==> src/rtl/iot_deser.sv <==
// iot_deser: byte-serial collector, builds 128-bit words (MSB byte first), eight words per group.
// Latency: a byte captured at edge N is in data[7:0] after edge N; valid pulses after the 128th capture.
// Backpressure: busy is high for BUSY_CYCLES after a group, and bytes offered then are dropped.
// Optional: `define IOT_DESER_TIMEOUT_EN discards a stalled partial group after TIMEOUT idle cycles (err pulse).
module iot_deser #(
  parameter int BUSY_CYCLES = 2
`ifdef IOT_DESER_TIMEOUT_EN
  , parameter int TIMEOUT = 16
`endif
) (
  input  logic         clk,
  input  logic         rst,
  input  logic         in_en,
  input  logic [7:0]   iot_in,
  output logic         busy,
  output logic [127:0] data,
  output logic [3:0]   cnt_cycle,
  output logic [2:0]   cnt_data,
  output logic         valid,
  output logic         err
);

  typedef enum logic [1:0] {
    S_IDLE    = 2'd0,
    S_COLLECT = 2'd1,
    S_HOLD    = 2'd2
  } state_t;

  state_t         state_q;
  logic [127:0]   data_q;
  logic [3:0]     cyc_q;
  logic [2:0]     word_q;
  logic           busy_q;
  logic           valid_q;
  logic [3:0]     hold_q;
  logic           capture;
`ifdef IOT_DESER_TIMEOUT_EN
  logic [7:0]     idle_q;
  logic           err_q;
`endif

  // busy is registered, so capture never depends combinationally on anything but the inputs and state
  assign capture = in_en & ~busy_q;

  // Group FSM: owns the shift register, position counters and every registered strobe
  always_ff @(posedge clk or negedge rst) begin
    if (!rst) begin
      state_q <= S_IDLE;
      data_q  <= '0;
      cyc_q   <= '0;
      word_q  <= '0;
      busy_q  <= 1'b0;
      valid_q <= 1'b0;
      hold_q  <= '0;
`ifdef IOT_DESER_TIMEOUT_EN
      idle_q  <= '0;
      err_q   <= 1'b0;
`endif
    end else begin
      valid_q <= 1'b0;
`ifdef IOT_DESER_TIMEOUT_EN
      err_q   <= 1'b0;
`endif
      case (state_q)
        S_IDLE: begin
          if (capture) begin
            // A new group starts from a clean word so stale bytes never leak in
            state_q <= S_COLLECT;
            data_q  <= {120'b0, iot_in};
            cyc_q   <= 4'd0;
            word_q  <= 3'd0;
`ifdef IOT_DESER_TIMEOUT_EN
            idle_q  <= '0;
`endif
          end
        end
        S_COLLECT: begin
          if (capture) begin
            data_q <= {data_q[119:0], iot_in};
`ifdef IOT_DESER_TIMEOUT_EN
            idle_q <= '0;
`endif
            if (cyc_q == 4'd15) begin
              // Word boundary: keep shifting, next word overwrites the old bytes naturally
              cyc_q  <= 4'd0;
              word_q <= word_q + 3'd1;
            end else begin
              cyc_q <= cyc_q + 4'd1;
              if (cyc_q == 4'd14 && word_q == 3'd7) begin
                // Last byte of the group lands now; strobe and throttle start together next cycle
                state_q <= S_HOLD;
                busy_q  <= 1'b1;
                valid_q <= 1'b1;
                hold_q  <= 4'(BUSY_CYCLES - 1);
              end
            end
          end
`ifdef IOT_DESER_TIMEOUT_EN
          else if (idle_q == 8'(TIMEOUT - 1)) begin
            // Stalled source: drop the partial group and flag it
            state_q <= S_IDLE;
            data_q  <= '0;
            cyc_q   <= 4'd0;
            word_q  <= 3'd0;
            idle_q  <= '0;
            err_q   <= 1'b1;
          end else begin
            idle_q <= idle_q + 8'd1;
          end
`endif
        end
        S_HOLD: begin
          // data and counters stay frozen so downstream can finish the group
          if (hold_q == 4'd0) begin
            busy_q  <= 1'b0;
            state_q <= S_IDLE;
          end else begin
            hold_q <= hold_q - 4'd1;
          end
        end
        default: begin
          state_q <= S_IDLE;
          busy_q  <= 1'b0;
        end
      endcase
    end
  end

  assign busy      = busy_q;
  assign data      = data_q;
  assign cnt_cycle = cyc_q;
  assign cnt_data  = word_q;
  assign valid     = valid_q;
`ifdef IOT_DESER_TIMEOUT_EN
  assign err       = err_q;
`else
  assign err       = 1'b0;
`endif

endmodule

==> config.mk <==
export PLATFORM = asap7
export DESIGN_NAME = iot_deser
export DESIGN_NICKNAME = d
export VERILOG_FILES = /design/src/rtl/iot_deser.sv
export SDC_FILE = /design/constraint.sdc
export NUM_CORES = 1
export LEC_CHECK = 0
export ABC_AREA = 1
export BUFFER_PORTS_ARGS = -buffer_cell BUFx2_ASAP7_75t_R
export CORE_MARGIN = 1
export CORE_UTILIZATION = 60
export CORNER = BC
export DETAILED_ROUTE_END_ITERATION = 6
export HOLD_SLACK_MARGIN = 12.0
export MAX_ROUTING_LAYER = M5
export PLACE_DENSITY = 0.86
export SYNTH_ARGS = -nofsm -noshare
export SYNTH_HDL_FRONTEND = slang
export SYNTH_SLANG_ARGS = --single-unit
export TNS_END_PERCENT = 30
==> constraint.sdc <==
# times in ps, capacitances in fF
create_clock -name clk -period 250 [get_ports clk]
set_input_delay 50 -clock clk [delete_from_list [all_inputs] [get_ports clk]]
set_output_delay 50 -clock clk [all_outputs]
set_load 5 [all_outputs]
[Word-level counts from Yosys, hierarchy flattened]
Index checks and enable logic that the tools add are counted.
Storage, ports and cells
  bits in registers: 143
  bits in latches: 0
  memory bits (writable): 0
  bits in read-only memories: 0
  bits of input ports: 11
  output and inout port bits: 138
  logic and storage cells: 66
  memories kept: 0
Cells by class
  add/sub/neg operators: 3
  $mul: 0
  div/mod/pow operators: 0
  order comparisons: 0
  equality and inequality tests: 12
  shift-type cells: 0
  muxes and demuxes: 31
  bitwise gates (word level): 3
  reduce and logical (&&, ||, !) cells: 10
Operators with widths (count)
  2-to-1 mux 128 bit: 2
  one-hot mux 128 bit (2 select lines): 1
  2-to-1 mux 4 bit: 7
  one-hot mux 4 bit (2 select lines): 2
  AND reduction 5 bit: 3
  inequality test 2 bit (second input constant): 7
  2-to-1 mux 2 bit: 5
  2-to-1 mux 3 bit: 3
  equality test 4 bit (second input constant): 2
  2-to-1 mux 1 bit: 8
  one-hot mux 2 bit (3 select lines): 1
  one-hot mux 3 bit (2 select lines): 1
  adder 4 x 1 -> 4 bit (second input constant): 1
  logical NOT 4 bit: 1
  AND reduction 4 bit: 1
  nonzero test 2 bit: 2
  subtractor 4 x 1 -> 4 bit (second input constant): 1
  adder 3 x 1 -> 3 bit (second input constant): 1
  equality test 3 bit (second input constant): 1
  one-hot mux 1 bit (3 select lines): 1
  AND reduction 3 bit: 1
  equality test 2 x 1 -> 1 bit (second input constant): 1
  equality test 2 bit (second input constant): 1
  logical NOT 2 bit: 1
  other kinds (3): 4

[Longest topological paths before layout]
Gate-level depths: netlist of run 1.
  depth in word-level cells: 6
  gate-level depth with buffers: 7
  gate-level depth less buffers: 7

[Least setup slack after synthesis of run 1]
Ideal clock, no wire load.
  path type: register to register
  start point: reg state_q[0]
  end point: reg hold_q[0]
  library setup time: 15.0 ps
  arrival time: 159.6 ps
  data required time: 235.0 ps
  slack: 75.4 ps
  cell stages (with the launch flop): 8
  buffers on the path: 0
  clock period less this slack: 174.6 ps
  cell sequence: DFFASRHQNx1 -> INVx3 -> NOR2x2 -> OAI21x1 -> INVx2 -> AOI21x1 -> NAND2x1 -> NAND2x1
On the way
  cells in the longest elaborated chain, start to end: 3
  elaborated cells between the ends (all ways): 9
  those cells by class: 6 x eq/ne; 1 x mux; 2 x reduce/logical
RTL lines
  start: declaration: line 29  | state_t state_q;
  start signal: assignment: line 48  | state_q <= S_IDLE;
  start signal: assignment: line 68  | state_q <= S_COLLECT;
  start signal: assignment: line 91  | state_q <= S_HOLD;
  equality test 2 bit or equality test 2 x 1 -> 1 bit (tied branches): line 64  | case (state_q)
  inequality test 2 bit (no source line) or nonzero test 2 bit (tied branches)
  AND reduction 5 bit (no source line)
  end signal: assignment: line 94  | hold_q <= 4'(BUSY_CYCLES - 1);
  end signal: assignment: line 118  | hold_q <= hold_q - 4'd1;
  end: declaration: line 35  | logic [3:0] hold_q;
Several ways; a longest one is shown, not always the timed one.
A chain may end at the register's enable or synchronous reset.

[Worst setup path in the final report of run 1]
  start point: reg state_q[1]
  end point: reg data_q[123], in the netlist data[123]
On the way
  cells in the longest elaborated chain, start to end: 3
  elaborated cells between the ends (all ways): 7
  those cells by class: 3 x eq/ne; 1 x mux; 3 x reduce/logical
RTL lines
  equality test 2 x 1 -> 1 bit or logical NOT 2 bit (tied branches): line 64
  inequality test 2 bit (no source line) or nonzero test 2 bit (tied branches)
  AND reduction 3 bit (no source line)
  end signal: assignment: line 69  | data_q <= {120'b0, iot_in};
  end signal: assignment: line 79  | data_q <= {data_q[119:0], iot_in};
  end: declaration: line 30  | logic [127:0] data_q;
Several ways; a longest one is shown, not always the timed one.

==> flow_metrics.py, run 1 <==
metrics = {
    "worst_hold_path": {
        "hold_depth": 3,
        "timing.hold.worst.start": "iot_in[7]",
        "hold_path_class": "in -> reg",
        "min_to": "data[7]",
    },
    "critical_path": {
        "critPathBufInv": 3,
        "cp_slowest_stage_delay_ps": 59,
        "critPathSlowestCell": "DFFASRHQNx1",
        "worstSetupStartpointType": "flop",
        "r2r_cells": 6,
        "path_cells": "INVx3 > NOR2x2 > NAND2x2 > INVx4 > BUFx6f > AO22x2",
        "critPathRequiredTime_ps": 304,
        "r2r_start": "state_q[1]",
        "cp.arrival_ps": 277,
        "critPathKind": "reg -> reg",
        "end_kind": "flop",
        "critical_path.max_fanout": 52,
        "r2r_slack_ps": 27,
        "crit_family": "buffers and inverters",
        "reg2reg_to": "data[123]",
    },
    "floorplanning": {
        "core_area_sq_um": 144.3,
        "die-area_sq_um": 201.5,
        "io_pins": 149,
        "die_h_um": 14.20,
        "start_util_pct": 61.83,
        "die_width_um": 14.20,
        "placementRows": 44,
    },
    "power": {
        "p_per_area_mw_per_mm2": 34980,
        "ir_worst_vdd_mv": 8.838,
        "cellLeakagePower_nw": 48.25,
    },
    "layout": {
        "final_cell_mix": "167 x BUFx2, 143 x DFFASRHQNx1, 143 x TIEHIx1",
        "final_core_util_pct": 78.91,
        "final_nets": 840,
        "fin_area_sq_um": 113.9,
        "num-fill-cells": 662,
        "drive_gt1_share_pct": 37.77,
        "fin_cells": 930,
        "final_common_cell": "BUFx2",
        "n_antenna_cell": 0,
        "syn2layout_area_growth_pct": 27.63,
    },
    "clock_tree": {
        "cts_buffer_depth": 2,
        "clk-insertion-delay-late_ps": 61,
        "cts_tree": "done",
        "clock-root-buffer": "BUFx4",
        "path_clk_slew_ps": 11,
        "cts.repair.resized": 0,
        "h-tree-depth": 4,
        "clkSinkCount": 143,
        "cts_buffers": 17,
    },
    "logic_synthesis": {
        "synth_top_area_share_pct": 60.74,
        "yosys_warnings": 1,
        "synth_seq_cells": 143,
        "synth_top_area_cell": "DFFASRHQNx1",
        "synthTopCellsByArea": "DFFASRHQNx1 61%, AO22x2 15%, INVx1 6.9%",
        "synth_area_sq_um": 89.24,
        "syn_inst": 524,
        "ys_seq_area_share_pct": 60.74,
        "synth.distinct_cells": 26,
        "syn_avg_cell_area_sq_um": 0.1703,
    },
    "drt": {
        "vias": 6047,
        "viasPerCell": 6.502,
        "wl_mm": 1.783,
        "routedWlPerCell_um": 1.917,
        "drc_errors": 0,
        "drt-initial-drc-count": 153,
        "drtAntennaViolNets": 0,
        "drt_first_pass_iters": 4,
    },
    "place": {
        "io_buffers": 147,
        "place_congestion": 0.6186,
        "dp_slack_ps": 44.13,
        "dpl_cell_area_sq_um": 106.9,
        "dp_hpwl_mm": 1.287,
        "dp.cells": 881,
    },
    "timing": {
        "rsz0062_at_grt": "no",
        "fin_crit_ps": 223.0,
        "skew_ps": 3.448,
        "finalWorstSetupSlack_ps": 27.04,
        "hold_viol_final": 0,
        "worstMarginPinSlew_ps": 104.8,
        "final_max_slew_viol_count": 0,
        "tns_ps": 0,
        "max_freq_mhz": 4485,
        "post-route-period-util_pct": 89.19,
        "report.final.setup_viol": 0,
        "maxSlewHeadroom_pct": 67.27,
    },
    "flow_run": {
        "drv_cap": 0,
    },
    "global_route": {
        "grt_start_max_net_pins": 79,
        "grt_pass1_wl_mm": 2.834,
        "grt.total_usage_pct": 14.73,
        "grt_pass1_vias": 5780,
        "globalRouteOverflowTotal": 0,
    },
    "outcome": {
        "status": "completed",
    },
}
## where the power goes
group / internal, W / switching (W)
sequential: 0.00116 / 0.000115
clock: 0.000621 / 0.000318
combinational: 0.000631 / 0.00114
## metrics by stage
stage / power [W] / hold WS, ps
after floorplan: 0.002602 / 33.10
after global placement: 0.003033 / 41.86
after detailed placement: 0.003057 / 41.63
after CTS: 0.003999 / 12.43
after global routing: 0.004100 / 12.65
final: 0.003985 / 14.64
## worst max path at each step
stage                     startpoint         to  slack, ps  cells after the start
final                     state_q[1]  data[123]         27                      6
after global routing      state_q[1]  data[114]         23                      6
after CTS                 state_q[1]  data[123]         40                      6
after detailed placement  state_q[1]  data[123]         44                      6
after global placement    state_q[1]  data[108]         49                      6
after floorplan           state_q[0]  hold_q[0]         75                      7
## registers in the layout (all words and copies together) (netlist names)
name       flops
hold_q         4
cnt_cycle      4
busy           1
data         128
cnt_data       3
valid          1
state_q        2
## layer usage
layer | vias up | share of wire, % | global-route usage, % | wire [um]
M6 | 0 | 0 | - | 0
M4 | 86 | 14 | 4.110 | 244
M7 | - | 0 | - | 0
M2 | 3319 | 31 | 24.67 | 561
M3 | 496 | 50 | 22.98 | 898
M5 | 0 | 4.4 | 3.995 | 79
M1 | 2146 | - | - | -
## cells by family (layout without fill, tap and decap cells)
logic type | count (synthesis) | in the layout | synth area share, %
xor+xnor | 2 | 2 | 0.3594
flops | 143 | 143 | 60.74
buf+inv | 177 | 353 | 10.83
other cells | 2 | 144 | 0.09802
compound gates | 150 | 150 | 22.61
simple gates | 50 | 50 | 5.359
## what timing repair did
action / 4_1_cts / 5_1_grt
endpoints found under the hold margin: 41 / 4
hold buffers: 16 / 1
setup buffers: 0 / 0
endpoints found under the setup margin: 0 / 0
## Yosys cell counts
cell         count
AO22x1          30
NAND2x2          1
NOR2x2           2
OR4x1            1
AO21x1          12
BUFx6f           9
INVx1          140
INVx2            4
NOR2x1          21
TIEHIx1          1
TIELOx1          1
BUFx2           16
BUFx12f          1
XOR2x2           2
AO22x2          90
DFFASRHQNx1    143
OAI21x1          8
AOI211x1         1
NOR3x1           3
AOI21x1          3
AND2x2           4
BUFx3            3
INVx3            3
NAND2x1         18
INVx4            1
OA21x2           6
## worst register-to-register path, stage by stage (launching register included)
cell,delay [ps]
DFFASRHQNx1,59
INVx3,17
NOR2x2,16
NAND2x2,23
INVx4,20
BUFx6f,38
AO22x2,44
## layout make-up
| cell class | count | area, sq um | share of cell area [%] |
|---|---|---|---|
| Sequential cell | 143 | 54.21 | 47.59 |
| Clock inverter | 1 | 0.07290 | 0.06400 |
| Timing Repair Buffer | 173 | 13.11 | 11.51 |
| Clock buffer | 31 | 5.701 | 5.005 |
| Tie cell | 144 | 6.299 | 5.530 |
| Tap cell | 88 | 2.566 | 2.253 |
| Multi-Input combinational cell | 202 | 25.28 | 22.20 |
| Inverter | 148 | 6.663 | 5.850 |
Power figures use the tool's default switching activity.
==> run 2: changes to the inputs <==
--- a/config.mk
+++ b/config.mk
@@ -12,8 +12,7 @@
 export CORNER = BC
 export DETAILED_ROUTE_END_ITERATION = 6
 export HOLD_SLACK_MARGIN = 12.0
-export MAX_ROUTING_LAYER = M5
-export PLACE_DENSITY = 0.86
+export PLACE_DENSITY = 0.95
 export SYNTH_ARGS = -nofsm -noshare
 export SYNTH_HDL_FRONTEND = slang
 export SYNTH_SLANG_ARGS = --single-unit
==> constraint.sdc (replaced) <==
# times in ps, capacitances in fF
create_clock -name clk -period 250 [get_ports clk]
set_input_delay 50 -clock clk [delete_from_list [all_inputs] [get_ports clk]]
set_output_delay 50 -clock clk [all_outputs]
set_load 10 [all_outputs]
==> flow_metrics.py, run 2 (synthesis gave the netlist of run 1 again) <==
metrics = {
    "drt": {
        "viasPerCell": 6.617,
        "drtAntennaViolNets": 0,
        "vias": 6154,
        "drc_errors": 0,
        "drt_first_pass_iters": 4,
        "wl_mm": 1.876,
        "drt-initial-drc-count": 181,
        "routedWlPerCell_um": 2.017,
    },
    "place": {
        "dp_slack_ps": 43.79,
        "place_congestion": 0.5772,
        "dp_hpwl_mm": 1.324,
        "io_buffers": 147,
    },
    "critical_path": {
        "crit_family": "buffers and inverters",
        "r2r_slack_ps": 29,
        "worstSetupStartpointType": "flop",
        "cp.arrival_ps": 276,
        "path_cells": "INVx3 > NOR2x2 > NAND2x2 > INVx4 > BUFx6f > AO22x2",
        "critical_path.max_fanout": 50,
        "end_kind": "flop",
        "cp_slowest_stage_delay_ps": 59,
        "critPathSlowestCell": "DFFASRHQNx1",
        "critPathRequiredTime_ps": 305,
        "critPathKind": "reg -> reg",
        "critPathBufInv": 3,
    },
    "floorplanning": {
        "start_util_pct": 61.83,
        "die-area_sq_um": 201.5,
        "core_area_sq_um": 144.3,
        "io_pins": 149,
        "placementRows": 44,
        "die_width_um": 14.20,
        "die_h_um": 14.20,
    },
    "timing": {
        "tns_ps": 0,
        "final_max_slew_viol_count": 0,
        "max_freq_mhz": 4527,
        "post-route-period-util_pct": 88.35,
        "finalWorstSetupSlack_ps": 29.13,
        "maxSlewHeadroom_pct": 72.52,
        "timing.hold.ws_ps": 19.22,
        "rsz0062_at_grt": "no",
        "hold_viol_final": 0,
        "fin_crit_ps": 220.9,
        "report.final.setup_viol": 0,
        "skew_ps": 3.680,
        "worstMarginPinSlew_ps": 87.94,
    },
    "layout": {
        "n_antenna_cell": 0,
        "final_common_cell": "BUFx2",
        "largest_reg_flops": 128,
        "final_cell_mix": "167 x BUFx2, 143 x DFFASRHQNx1, 143 x TIEHIx1",
        "drive_gt1_share_pct": 37.77,
        "syn2layout_area_growth_pct": 27.40,
        "final_nets": 841,
    },
    "clock_tree": {
        "clk-insertion-delay-late_ps": 62,
        "post-cts-setup-buffer-count": 0,
        "path_clk_slew_ps": 11,
        "cts.repair.resized": 0,
        "cts_buffer_depth": 2,
        "cts_buffers": 17,
        "clock-root-buffer": "BUFx4",
        "h-tree-depth": 4,
        "clkSinkCount": 143,
        "cts_tree": "done",
    },
    "global_route": {
        "globalRouteOverflowTotal": 0,
        "grt_pass1_wl_mm": 2.970,
        "grt.total_usage_pct": 11.78,
        "grt_pass1_vias": 5844,
        "grt_start_max_net_pins": 52,
    },
    "power": {
        "finalPower_w": 0.004533,
        "ir_worst_vdd_mv": 9.261,
        "p_per_area_mw_per_mm2": 39870,
        "cellLeakagePower_nw": 48.01,
    },
    "worst_hold_path": {
        "hold_path_class": "in -> async",
    },
    "flow_run": {
        "drv_cap": 0,
    },
    "outcome": {
        "status": "completed",
    },
}
-- run 2: routing by layer --
metal | vias up | wire (um) | global-route usage [%]
M1 | 2147 | - | -
M6 | 0 | 0 | 0
M7 | - | 0 | 0
M5 | 0 | 70 | 3.598
M3 | 604 | 968 | 24.43
M4 | 84 | 312 | 4.852
M2 | 3319 | 525 | 25.16
-- run 2: worst paths after layout --
kind / end / cells past startpoint / from
min in group clk: data[7] / 4 / iot_in[7]
worst min register to register: hold_q[3] / 1 / hold_q[3]
worst min-delay path: data[50] / 3 / rst
worst max register to register: data[11] / 6 / state_q[1]
worst max-delay path: data[11] / 6 / state_q[1]
max in group asynchronous: data[2] / 3 / rst
-- run 2: worst reg2reg max path, stage delays in order (launching register included) --
cell         delay, ps
DFFASRHQNx1         59
INVx3               17
NOR2x2              16
NAND2x2             23
INVx4               21
BUFx6f              34
AO22x2              45
-- run 2: area by class of cell --
type,instances,area (sq um)
tie cells,144,6.299
repair buffers,174,13.18
flip-flops and latches,143,54.21
clock inverters,2,0.1604
well taps,88,2.566
fillers,578,30.65
clock buffers,29,5.336
multi-input cells,202,25.28
inverters,148,6.663
-- run 2: repair_timing --
action / in CTS / in global routing
setup endpoints to repair: 0 / 0
hold buffers: 14 / 4
endpoints found under the hold margin: 35 / 4
-- run 2: where the power goes --
group	switching [W]	internal (W)	total, W
clock	0.000314	0.000583	0.000897
combinational	0.00172	0.000637	0.00235
sequential	0.000120	0.00116	0.00128
-- run 2: through the flow --
step / cells / cell area (sq um) / utilization [%]
after floorplan: 666 / 95.46 / -
after global placement: 881 / 106.9 / 74.05
after detailed placement: 881 / 106.9 / 74.05
after CTS: 926 / 113.4 / 78.57
after global routing: 930 / 113.7 / 78.77
final: 930 / 113.7 / 78.77
==> run 3: changes to the inputs <==
--- a/config.mk
+++ b/config.mk
@@ -7,12 +7,14 @@
 export LEC_CHECK = 0
 export ABC_AREA = 1
 export BUFFER_PORTS_ARGS = -buffer_cell BUFx2_ASAP7_75t_R
+export CORE_ASPECT_RATIO = 1.2
 export CORE_MARGIN = 1
 export CORE_UTILIZATION = 60
 export CORNER = BC
 export DETAILED_ROUTE_END_ITERATION = 6
 export HOLD_SLACK_MARGIN = 12.0
 export PLACE_DENSITY = 0.95
+export SLEW_MARGIN = 20
 export SYNTH_ARGS = -nofsm -noshare
 export SYNTH_HDL_FRONTEND = slang
 export SYNTH_SLANG_ARGS = --single-unit
==> flow_metrics.py, run 3 (synthesis gave the netlist of run 1 again) <==
metrics = {
    "outcome": {
        "status": "completed",
    },
    "clock_tree": {
        "clkSinkCount": 143,
        "path_clk_slew_ps": 13,
        "h-tree-depth": 4,
        "cts_buffer_depth": 2,
        "ctsHoldBuffers": 9,
        "clk-insertion-delay-late_ps": 62,
        "post-cts-setup-buffer-count": 0,
        "cts_tree": "done",
        "cts_buffers": 17,
        "clock-root-buffer": "BUFx4",
        "cts.repair.resized": 0,
    },
    "global_route": {
        "grt_pass1_wl_mm": 3.063,
        "grt_start_max_net_pins": 55,
        "grt_pass1_vias": 5911,
        "globalRouteOverflowTotal": 0,
        "grt.total_usage_pct": 11.85,
    },
    "critical_path": {
        "critical_path.max_fanout": 42,
        "end_kind": "flop",
        "critPathKind": "reg -> reg",
        "critPathRequiredTime_ps": 296,
        "path_cells": "INVx3 > NOR2x1 > INVx2 > BUFx6f > AO22x2",
        "critPathSlowestCell": "DFFASRHQNx1",
        "r2r_slack_ps": 40,
        "worstSetupStartpointType": "flop",
        "cp_slowest_stage_delay_ps": 59,
        "cp.arrival_ps": 256,
    },
    "timing": {
        "skew_ps": 5.430,
        "worstMarginPinSlew_ps": 129.3,
        "final_max_slew_viol_count": 0,
        "max_freq_mhz": 4757,
        "fin_crit_ps": 210.2,
        "hold_viol_final": 0,
        "report.final.setup_viol": 0,
        "rsz0062_at_grt": "no",
        "maxSlewHeadroom_pct": 59.60,
        "tns_ps": 0,
        "post-route-period-util_pct": 84.08,
    },
    "layout": {
        "final_cell_mix": "165 x BUFx2, 143 x DFFASRHQNx1, 143 x TIEHIx1",
        "multi_input_area_sq_um": 25.28,
        "final_common_cell": "BUFx2",
        "num-fill-cells": 587,
        "syn2layout_area_growth_pct": 27.12,
        "largest_reg_flops": 128,
        "drive_gt1_share_pct": 37.91,
        "seqCellArea_sq_um": 54.21,
        "fin_cells": 942,
        "final_nets": 842,
        "n_antenna_cell": 0,
    },
    "flow_run": {
        "drv_cap": 0,
    },
    "drt": {
        "drc_errors": 0,
        "vias": 6157,
        "routedWlPerCell_um": 2.040,
        "viasPerCell": 6.536,
        "drt-initial-drc-count": 184,
        "wl_mm": 1.922,
        "drt_first_pass_iters": 4,
        "drtAntennaViolNets": 0,
    },
    "power": {
        "swShare_pct": 49.33,
        "combPwrFrac_pct": 52.8,
        "cellLeakagePower_nw": 47.40,
        "ir_worst_vdd_mv": 21.63,
        "clkPwrFrac_pct": 18.5,
        "p_int_w": 0.002260,
        "pwr-share-seq_pct": 28.7,
        "p_per_area_mw_per_mm2": 39310,
        "p_switching_w": 0.002200,
    },
    "floorplanning": {
        "io_pins": 149,
        "die_width_um": 13.13,
        "core_area_sq_um": 146.5,
        "die-area_sq_um": 201.7,
        "start_util_pct": 60.94,
        "die_h_um": 15.36,
        "placementRows": 49,
    },
    "place": {
        "dp_hpwl_mm": 1.412,
        "place_congestion": 0.5773,
        "io_buffers": 147,
        "dp.cells": 893,
    },
    "worst_hold_path": {
        "hold_path_class": "in -> reg",
    },
}
-- run 3: cell types whose count changed in the layout (fill, tap and decap cells not counted), sizes merged --
cell	delta
BUF	-7
INV	+9
-- run 3: metal layers --
metal  track usage (%)  wire, um
M6                   0         0
M3               25.85      1042
M2               24.66       560
M7                   0         0
M5               2.899        59
M4               4.439       259
-- run 3: final timing paths --
kind | start | end | cells after the start
max in group asynchronous | rst | data[31] | 4
min in group asynchronous | rst | data[117] | 3
min reg2reg | hold_q[3] | hold_q[3] | 1
max reg2reg | state_q[1] | data[25] | 5
min | iot_in[5] | data[5] | 3
max | state_q[1] | data[25] | 5
-- run 3: area by class of cell --
| class | instances | area share, % |
|---|---|---|
| inverter | 148 | 5.873 |
| timing repair buffer | 175 | 11.66 |
| sequential | 143 | 47.78 |
| multi-input combinational | 202 | 22.29 |
| clock buffer | 21 | 3.457 |
| tap | 98 | 2.519 |
| clock inverter | 11 | 0.8739 |
| tie | 144 | 5.552 |
-- run 3: stage by stage --
stage                     setup WS (ps)  total power (W)  hold slack (ps)  util [%]  area, sq um
final                             39.80         0.004460            15.67     77.46        113.4
after global routing              35.29         0.004567            12.86     77.46        113.4
after CTS                         41.83         0.004463            12.06     77.06        112.9
after detailed placement          48.46         0.003645            41.96     73.26        107.3
after global placement            53.29         0.003607            41.13     73.26        107.3
after floorplan                   68.61         0.003178            33.10         -        95.46
-- run 3: power by group through the flow --
stage	sequential [W]	combinational [W]	clock [W]
6_report	0.00128	0.00236	0.000823
4_1_cts	0.00128	0.00236	0.000822
2_1_floorplan	0.00128	0.00190	0
5_1_grt	0.00129	0.00242	0.000850
3_3_place_gp	0.00129	0.00232	0
3_5_place_dp	0.00130	0.00235	0
-- run 3: worst max-delay path: cells and delay by family (launching register included) --
kind	cells	cell delay, ps
buffers and inverters	3	73
flip-flops	1	59
AO/OA/AOI/OAI	1	24
AND/OR/NAND/NOR	1	15
